<file path="config.mk">
export PLATFORM = asap7
export DESIGN_NAME = pipe_stage_skid_reg
export DESIGN_NICKNAME = d
export VERILOG_FILES = /design/src/rtl/pipe_stage_skid_reg.sv
export SDC_FILE = /design/constraint.sdc
export NUM_CORES = 2
export LEC_CHECK = 0
export BUFFER_PORTS_ARGS = -buffer_cell BUFx2_ASAP7_75t_R
export CAP_MARGIN = 20
export CORE_MARGIN = 2
export CORE_UTILIZATION = 45
export CORNER = WC
export CTS_CLUSTER_DIAMETER = 30
export DETAILED_ROUTE_END_ITERATION = 8
export MAX_ROUTING_LAYER = M5
export PLACE_DENSITY = 0.79
export REMOVE_ABC_BUFFERS = 1
export SYNTH_ARGS = -nofsm -noshare
export SYNTH_HDL_FRONTEND = slang
export SYNTH_SLANG_ARGS = --single-unit
</file>
<file path="constraint.sdc">
# times in ps, capacitances in fF
create_clock -name clk -period 620 [get_ports clk]
set_input_delay 124 -clock clk [delete_from_list [all_inputs] [get_ports clk]]
set_output_delay 124 -clock clk [all_outputs]
set_load 3 [all_outputs]
</file>
<file path="src/rtl/pipe_stage_skid_reg.sv">
// Valid/ready pipeline stage with a 2-entry skid buffer.
// in_ready and out_valid come from flops; excepting entries carry pc/inst only.
module pipe_stage_skid_reg #(
   parameter int unsigned XLEN   = 64,
   parameter int unsigned CTRL_W = 16,
   parameter int unsigned DATA_W = 256,
   parameter int unsigned CNT_W  = 32
) (
   input  logic              clk,
   input  logic              rst,
   input  logic              flush,
   input  logic              in_valid,
   output logic              in_ready,
   input  logic              in_except,
   input  logic [XLEN-1:0]   in_pc,
   input  logic [XLEN-1:0]   in_npc,
   input  logic [31:0]       in_inst,
   input  logic [CTRL_W-1:0] in_ctrl,
   input  logic [DATA_W-1:0] in_data,
   output logic              out_valid,
   input  logic              out_ready,
   output logic              out_except,
   output logic [XLEN-1:0]   out_pc,
   output logic [XLEN-1:0]   out_npc,
   output logic [31:0]       out_inst,
   output logic [CTRL_W-1:0] out_ctrl,
   output logic [DATA_W-1:0] out_data,
   output logic [CNT_W-1:0]  stall_cnt,
   output logic [CNT_W-1:0]  squash_cnt
);

   // State is {main_v, skid_v}; 2'b01 cannot be reached.
   localparam logic [1:0] S_EMPTY = 2'b00;
   localparam logic [1:0] S_ONE   = 2'b10;
   localparam logic [1:0] S_TWO   = 2'b11;

   logic [1:0]        r_state;
   logic [1:0]        w_state_nxt;
   logic              r_in_ready;

   logic              w_acc;
   logic              w_pop;
   logic              w_ld_main_in;
   logic              w_ld_skid_in;
   logic              w_ld_main_skid;
   logic              w_clr_main;
   logic              w_clr_skid;
   logic [1:0]        w_sq_add;

   logic              r_m_except;
   logic [XLEN-1:0]   r_m_pc;
   logic [XLEN-1:0]   r_m_npc;
   logic [31:0]       r_m_inst;
   logic [CTRL_W-1:0] r_m_ctrl;
   logic [DATA_W-1:0] r_m_data;

   logic              r_s_except;
   logic [XLEN-1:0]   r_s_pc;
   logic [XLEN-1:0]   r_s_npc;
   logic [31:0]       r_s_inst;
   logic [CTRL_W-1:0] r_s_ctrl;
   logic [DATA_W-1:0] r_s_data;

   logic [XLEN-1:0]   w_in_npc;
   logic [CTRL_W-1:0] w_in_ctrl;
   logic [DATA_W-1:0] w_in_data;

   logic [CNT_W-1:0]  r_stall_cnt;
   logic [CNT_W-1:0]  r_squash_cnt;

   assign w_acc = in_valid & r_in_ready;
   assign w_pop = r_state[1] & out_ready;

   // An excepting instruction must not cause side effects downstream.
   assign w_in_npc  = in_except ? '0 : in_npc;
   assign w_in_ctrl = in_except ? '0 : in_ctrl;
   assign w_in_data = in_except ? '0 : in_data;

   // Entries that were valid and not popped on a flush cycle.
   assign w_sq_add = {1'b0, r_state[1] & ~w_pop} + {1'b0, r_state[0]};

   // State register; in_ready is kept as its own flop.
   always_ff @(posedge clk) begin
      if (rst) begin
         r_state    <= S_EMPTY;
         r_in_ready <= 1'b1;
      end else begin
         r_state    <= w_state_nxt;
         r_in_ready <= ~w_state_nxt[0];
      end
   end

   // Next-state logic; flush wins over any handshake.
   always_comb begin
      w_state_nxt = r_state;
      if (flush) begin
         w_state_nxt = S_EMPTY;
      end else begin
         unique case (r_state)
            S_EMPTY: if (w_acc) w_state_nxt = S_ONE;
            S_ONE: begin
               if (w_acc && !w_pop)      w_state_nxt = S_TWO;
               else if (!w_acc && w_pop) w_state_nxt = S_EMPTY;
            end
            S_TWO:   if (w_pop) w_state_nxt = S_ONE;
            default: w_state_nxt = S_EMPTY;
         endcase
      end
   end

   // Datapath load/clear strobes decoded from state and handshakes.
   always_comb begin
      w_ld_main_in   = 1'b0;
      w_ld_skid_in   = 1'b0;
      w_ld_main_skid = 1'b0;
      w_clr_main     = 1'b0;
      w_clr_skid     = 1'b0;
      if (flush) begin
         w_clr_main = 1'b1;
         w_clr_skid = 1'b1;
      end else begin
         unique case (r_state)
            S_EMPTY: w_ld_main_in = w_acc;
            S_ONE: begin
               if (w_acc && w_pop) w_ld_main_in = 1'b1;
               else if (w_acc)     w_ld_skid_in = 1'b1;
               else if (w_pop)     w_clr_main   = 1'b1;
            end
            S_TWO: begin
               w_ld_main_skid = w_pop;
               w_clr_skid     = w_pop;
            end
            default: begin
               w_clr_main = 1'b1;
               w_clr_skid = 1'b1;
            end
         endcase
      end
   end

   // MAIN entry: refilled from input or SKID, zeroed when it empties.
   always_ff @(posedge clk) begin
      if (rst || w_clr_main) begin
         r_m_except <= 1'b0;
         r_m_pc     <= '0;
         r_m_npc    <= '0;
         r_m_inst   <= '0;
         r_m_ctrl   <= '0;
         r_m_data   <= '0;
      end else if (w_ld_main_in) begin
         r_m_except <= in_except;
         r_m_pc     <= in_pc;
         r_m_npc    <= w_in_npc;
         r_m_inst   <= in_inst;
         r_m_ctrl   <= w_in_ctrl;
         r_m_data   <= w_in_data;
      end else if (w_ld_main_skid) begin
         r_m_except <= r_s_except;
         r_m_pc     <= r_s_pc;
         r_m_npc    <= r_s_npc;
         r_m_inst   <= r_s_inst;
         r_m_ctrl   <= r_s_ctrl;
         r_m_data   <= r_s_data;
      end
   end

   // SKID entry: holds the younger instruction under backpressure.
   always_ff @(posedge clk) begin
      if (rst || w_clr_skid) begin
         r_s_except <= 1'b0;
         r_s_pc     <= '0;
         r_s_npc    <= '0;
         r_s_inst   <= '0;
         r_s_ctrl   <= '0;
         r_s_data   <= '0;
      end else if (w_ld_skid_in) begin
         r_s_except <= in_except;
         r_s_pc     <= in_pc;
         r_s_npc    <= w_in_npc;
         r_s_inst   <= in_inst;
         r_s_ctrl   <= w_in_ctrl;
         r_s_data   <= w_in_data;
      end
   end

   // Perf counters; only rst clears them, both wrap.
   always_ff @(posedge clk) begin
      if (rst) begin
         r_stall_cnt  <= '0;
         r_squash_cnt <= '0;
      end else begin
         if (r_state[1] && !out_ready)
            r_stall_cnt <= r_stall_cnt + 1'b1;
         if (flush)
            r_squash_cnt <= r_squash_cnt + CNT_W'(w_sq_add);
      end
   end

   assign in_ready   = r_in_ready;
   assign out_valid  = r_state[1];
   assign out_except = r_m_except;
   assign out_pc     = r_m_pc;
   assign out_npc    = r_m_npc;
   assign out_inst   = r_m_inst;
   assign out_ctrl   = r_m_ctrl;
   assign out_data   = r_m_data;
   assign stall_cnt  = r_stall_cnt;
   assign squash_cnt = r_squash_cnt;

endmodule

</file>
==> flow_metrics.env <==
export IMPL_status="completed"
export IMPL_fin_area_um2=696.9
export IMPL_cts_num_sinks=933
export IMPL_drt_wirelength_per_cell_um=2.884
export IMPL_fin_util_pct=48.50
export IMPL_io_pins=937
export IMPL_ant_nets=0
export IMPL_synth_top_area_share_pct=41.72
export IMPL_fmaxAchievable_ghz=1.796
export IMPL_p_switching_mw=0.6238
export IMPL_hold_end="squash_cnt[13]"
export IMPL_fin_crit_ps=556.7
export IMPL_synth_avg_cell_area_um2=0.1201
export IMPL_worstHoldStart="rst"
export IMPL_cts_hold_buf=0
export IMPL_io_buffers=936
export IMPL_ir_worst_vdd_v=0.003951
export IMPL_cts_setup_buffers=0
export IMPL_dp_slack_ps=22.04
export IMPL_layout_common_cells="BUFx2 (1010), DFFHQNx1 (933), INVx1 (845), OA211x2 (774), OA21x2 (441)"
export IMPL_design_die_area_um2=1770
export IMPL_clk_path_buf_depth=3
export IMPL_synth_seq_cells=933
export IMPL_vias=48650
export IMPL_htreeDepth=2
export IMPL_worstSetupStartpointType="register"
export IMPL_grt_pass1_vias=42530
export IMPL_fp_dieH_um=42.07
export IMPL_hold_path_cell_count=2
export IMPL_grt_total_usage_pct=14.38
export IMPL_fp_coreArea_um2=1437
export IMPL_final_layout_size_suffix_gt1_share_pct=45.48
export IMPL_layout_setup_ws_ps=63.34
export IMPL_yosysUniqueCellTypes=31
export IMPL_total_leakage_power_nw=10180
export IMPL_fin_nets=6058
export IMPL_drv_cap=0
export IMPL_n_antenna_cell=0
export IMPL_synth_top_cells_by_area="DFFHQNx1 (42%), OA211x2 (14%), BUFx2 (9.7%)"
export IMPL_route_m3_wl_um=7663
export IMPL_fp_dieW_um=42.07
export IMPL_syn_area_um2=652.2
export IMPL_switching_share_pct=23.05
export IMPL_cts_repair_resize_count=0
export IMPL_worstPathRequired_ps=754
export IMPL_p_seq_share_pct=53.0
export IMPL_hold_path_class="in2reg"
export IMPL_start_util_pct=45.38
export IMPL_syn2layout_area_growth_pct=6.857
export IMPL_tritoncts="done"
export IMPL_end_kind="register"
export IMPL_drt_initial_drc_count=1564
export IMPL_gp_congestion=0.6600
export IMPL_dpl_cell_area_um2=675.0
export IMPL_layout_commonest_cell="BUFx2"
export IMPL_clockRootBuffer="BUFx8"
export IMPL_drc_errors=0
export IMPL_m2Wirelength_um=5675
export IMPL_viasPerCell=8.097
export IMPL_holdWs_ps=17.92
export IMPL_combPwrFrac_pct=8.7
export IMPL_cp_max_fo=48
export IMPL_r2r_start="r_state[1]"
export IMPL_hold_viol_final=0
export IMPL_dp_cells=5917
export IMPL_grt_ovfl_total=0
export IMPL_numCtsBuffers=51
export IMPL_finalPower_mw=2.706
export IMPL_p_clk_share_pct=38.3
export IMPL_stdcell_count=6008
export IMPL_r2r_slack_ps=63
export IMPL_first_pass_iters=4
export IMPL_maxSlewViolCount=0
export IMPL_netlist_instances=5430
export IMPL_arrival_ps=691
export IMPL_synth_top_area_cell="DFFHQNx1"
export IMPL_grt_max_degree=67
export IMPL_insertion_delay_ps=152
export IMPL_p_int_mw=2.072
export IMPL_r2r_end="out_npc[44]"
export IMPL_post_route_period_util_pct=89.78
export IMPL_relSlewSlack_pct=36.47
export IMPL_clock_skew_ps=18.12
export IMPL_rsz0062_at_grt="no"
export IMPL_fp_row_count=140
export IMPL_clk_pin_slew_ps=25
export IMPL_wl_m4_um=3023
export IMPL_dp_hpwl_um=12620
export IMPL_synth_warnings=1
export IMPL_drt_total_wl_um=17330
export IMPL_tightest_slew_ps=203.3
export IMPL_grt_first_pass_wirelength_um=25030
export IMPL_setup_violations=0
export IMPL_tns_ps=0
export IMPL_top_layer="M5"
export IMPL_p_per_area_nw_per_um2=3883
export IMPL_seq_area_frac_synth_pct=41.72
export IMPL_critPathKind="reg2reg"
export IMPL_reg2regPathDepth=8
==> worst max-delay path by stage <==
stage,startpoint,depth (start not counted),endpoint
2_1_floorplan,r_state[1],4,out_ctrl[0]
3_3_place_gp,out_ready,9,squash_cnt[16]
3_5_place_dp,out_ready,9,squash_cnt[16]
4_1_cts,r_state[1],8,squash_cnt[16]
5_1_grt,r_state[1],8,squash_cnt[18]
6_report,r_state[1],8,out_npc[44]
==> area by class of cell <==
class | count | area, um^2
well taps | 351 | 10.24
repair buffers | 1107 | 85.57
fillers | 6743 | 740.1
multi-input cells | 2675 | 269.8
clock buffers | 79 | 20.48
clock inverters | 12 | 1.371
inverters | 851 | 37.35
flip-flops and latches | 933 | 272.1
==> synth_stat cells (all sizes together) <==
cell type  count
OR4           26
OA21         441
XNOR2         16
NAND2        385
AND5           3
AO21         407
OR2           18
OA211        774
AND3         302
AO31           4
OR5           13
BUF          971
NOR2           7
AOI21          5
OR3           33
DFFHQN       933
AND2         114
AOI211         3
AND4           4
INV          851
AO32         100
OAI21         18
FA             1
NOR3           1
==> worst max-delay path, stage by stage, from the launching register on <==
cell and delay [ps]:
DFFHQNx1 101, OR2x6 48, INVx3 13, OR5x1 88, BUFx6f 54, BUFx6f 67, AO21x1 43, OA21x2 27
OA211x2 53
==> metal layers <==
layer,global-route usage (%),vias up
M1,-,18060
M2,24.67,25760
M3,20.69,4196
M4,5.699,635
M5,3.367,0
M6,-,0
M7,-,-
==> flip-flops by register name, summed over array words and instances, names as in the netlist, 16 cells and up <==
register and flops:
out_ctrl 16, out_data 256, out_inst 32, out_npc 64, out_pc 64, r_s_ctrl 16, r_s_data 256, r_s_inst 32
r_s_npc 64, r_s_pc 64, squash_cnt 32, stall_cnt 32
==> cells by family (layout without fill, tap and decap cells) <==
group | count (synthesis) | after routing | synth area share [%]
XOR/XNOR | 16 | 16 | 0.3935
AND/OR/NAND/NOR | 906 | 906 | 12.32
adder cells (fa/ha/maj) | 1 | 1 | 0.03130
flip-flops | 933 | 933 | 41.72
AO/OA/AOI/OAI | 1752 | 1752 | 28.63
buffers and inverters | 1822 | 2049 | 16.92
==> power groups by stage <==
stage,logic [mW],registers [mW],clock network (mW)
floorplan,0.194,1.48,0
global placement,0.232,1.48,0
detailed placement,0.233,1.48,0
CTS,0.234,1.43,1.04
global route,0.244,1.43,1.08
finish,0.235,1.43,1.04
No activity file was read; power rests on OpenSTA's default activity.
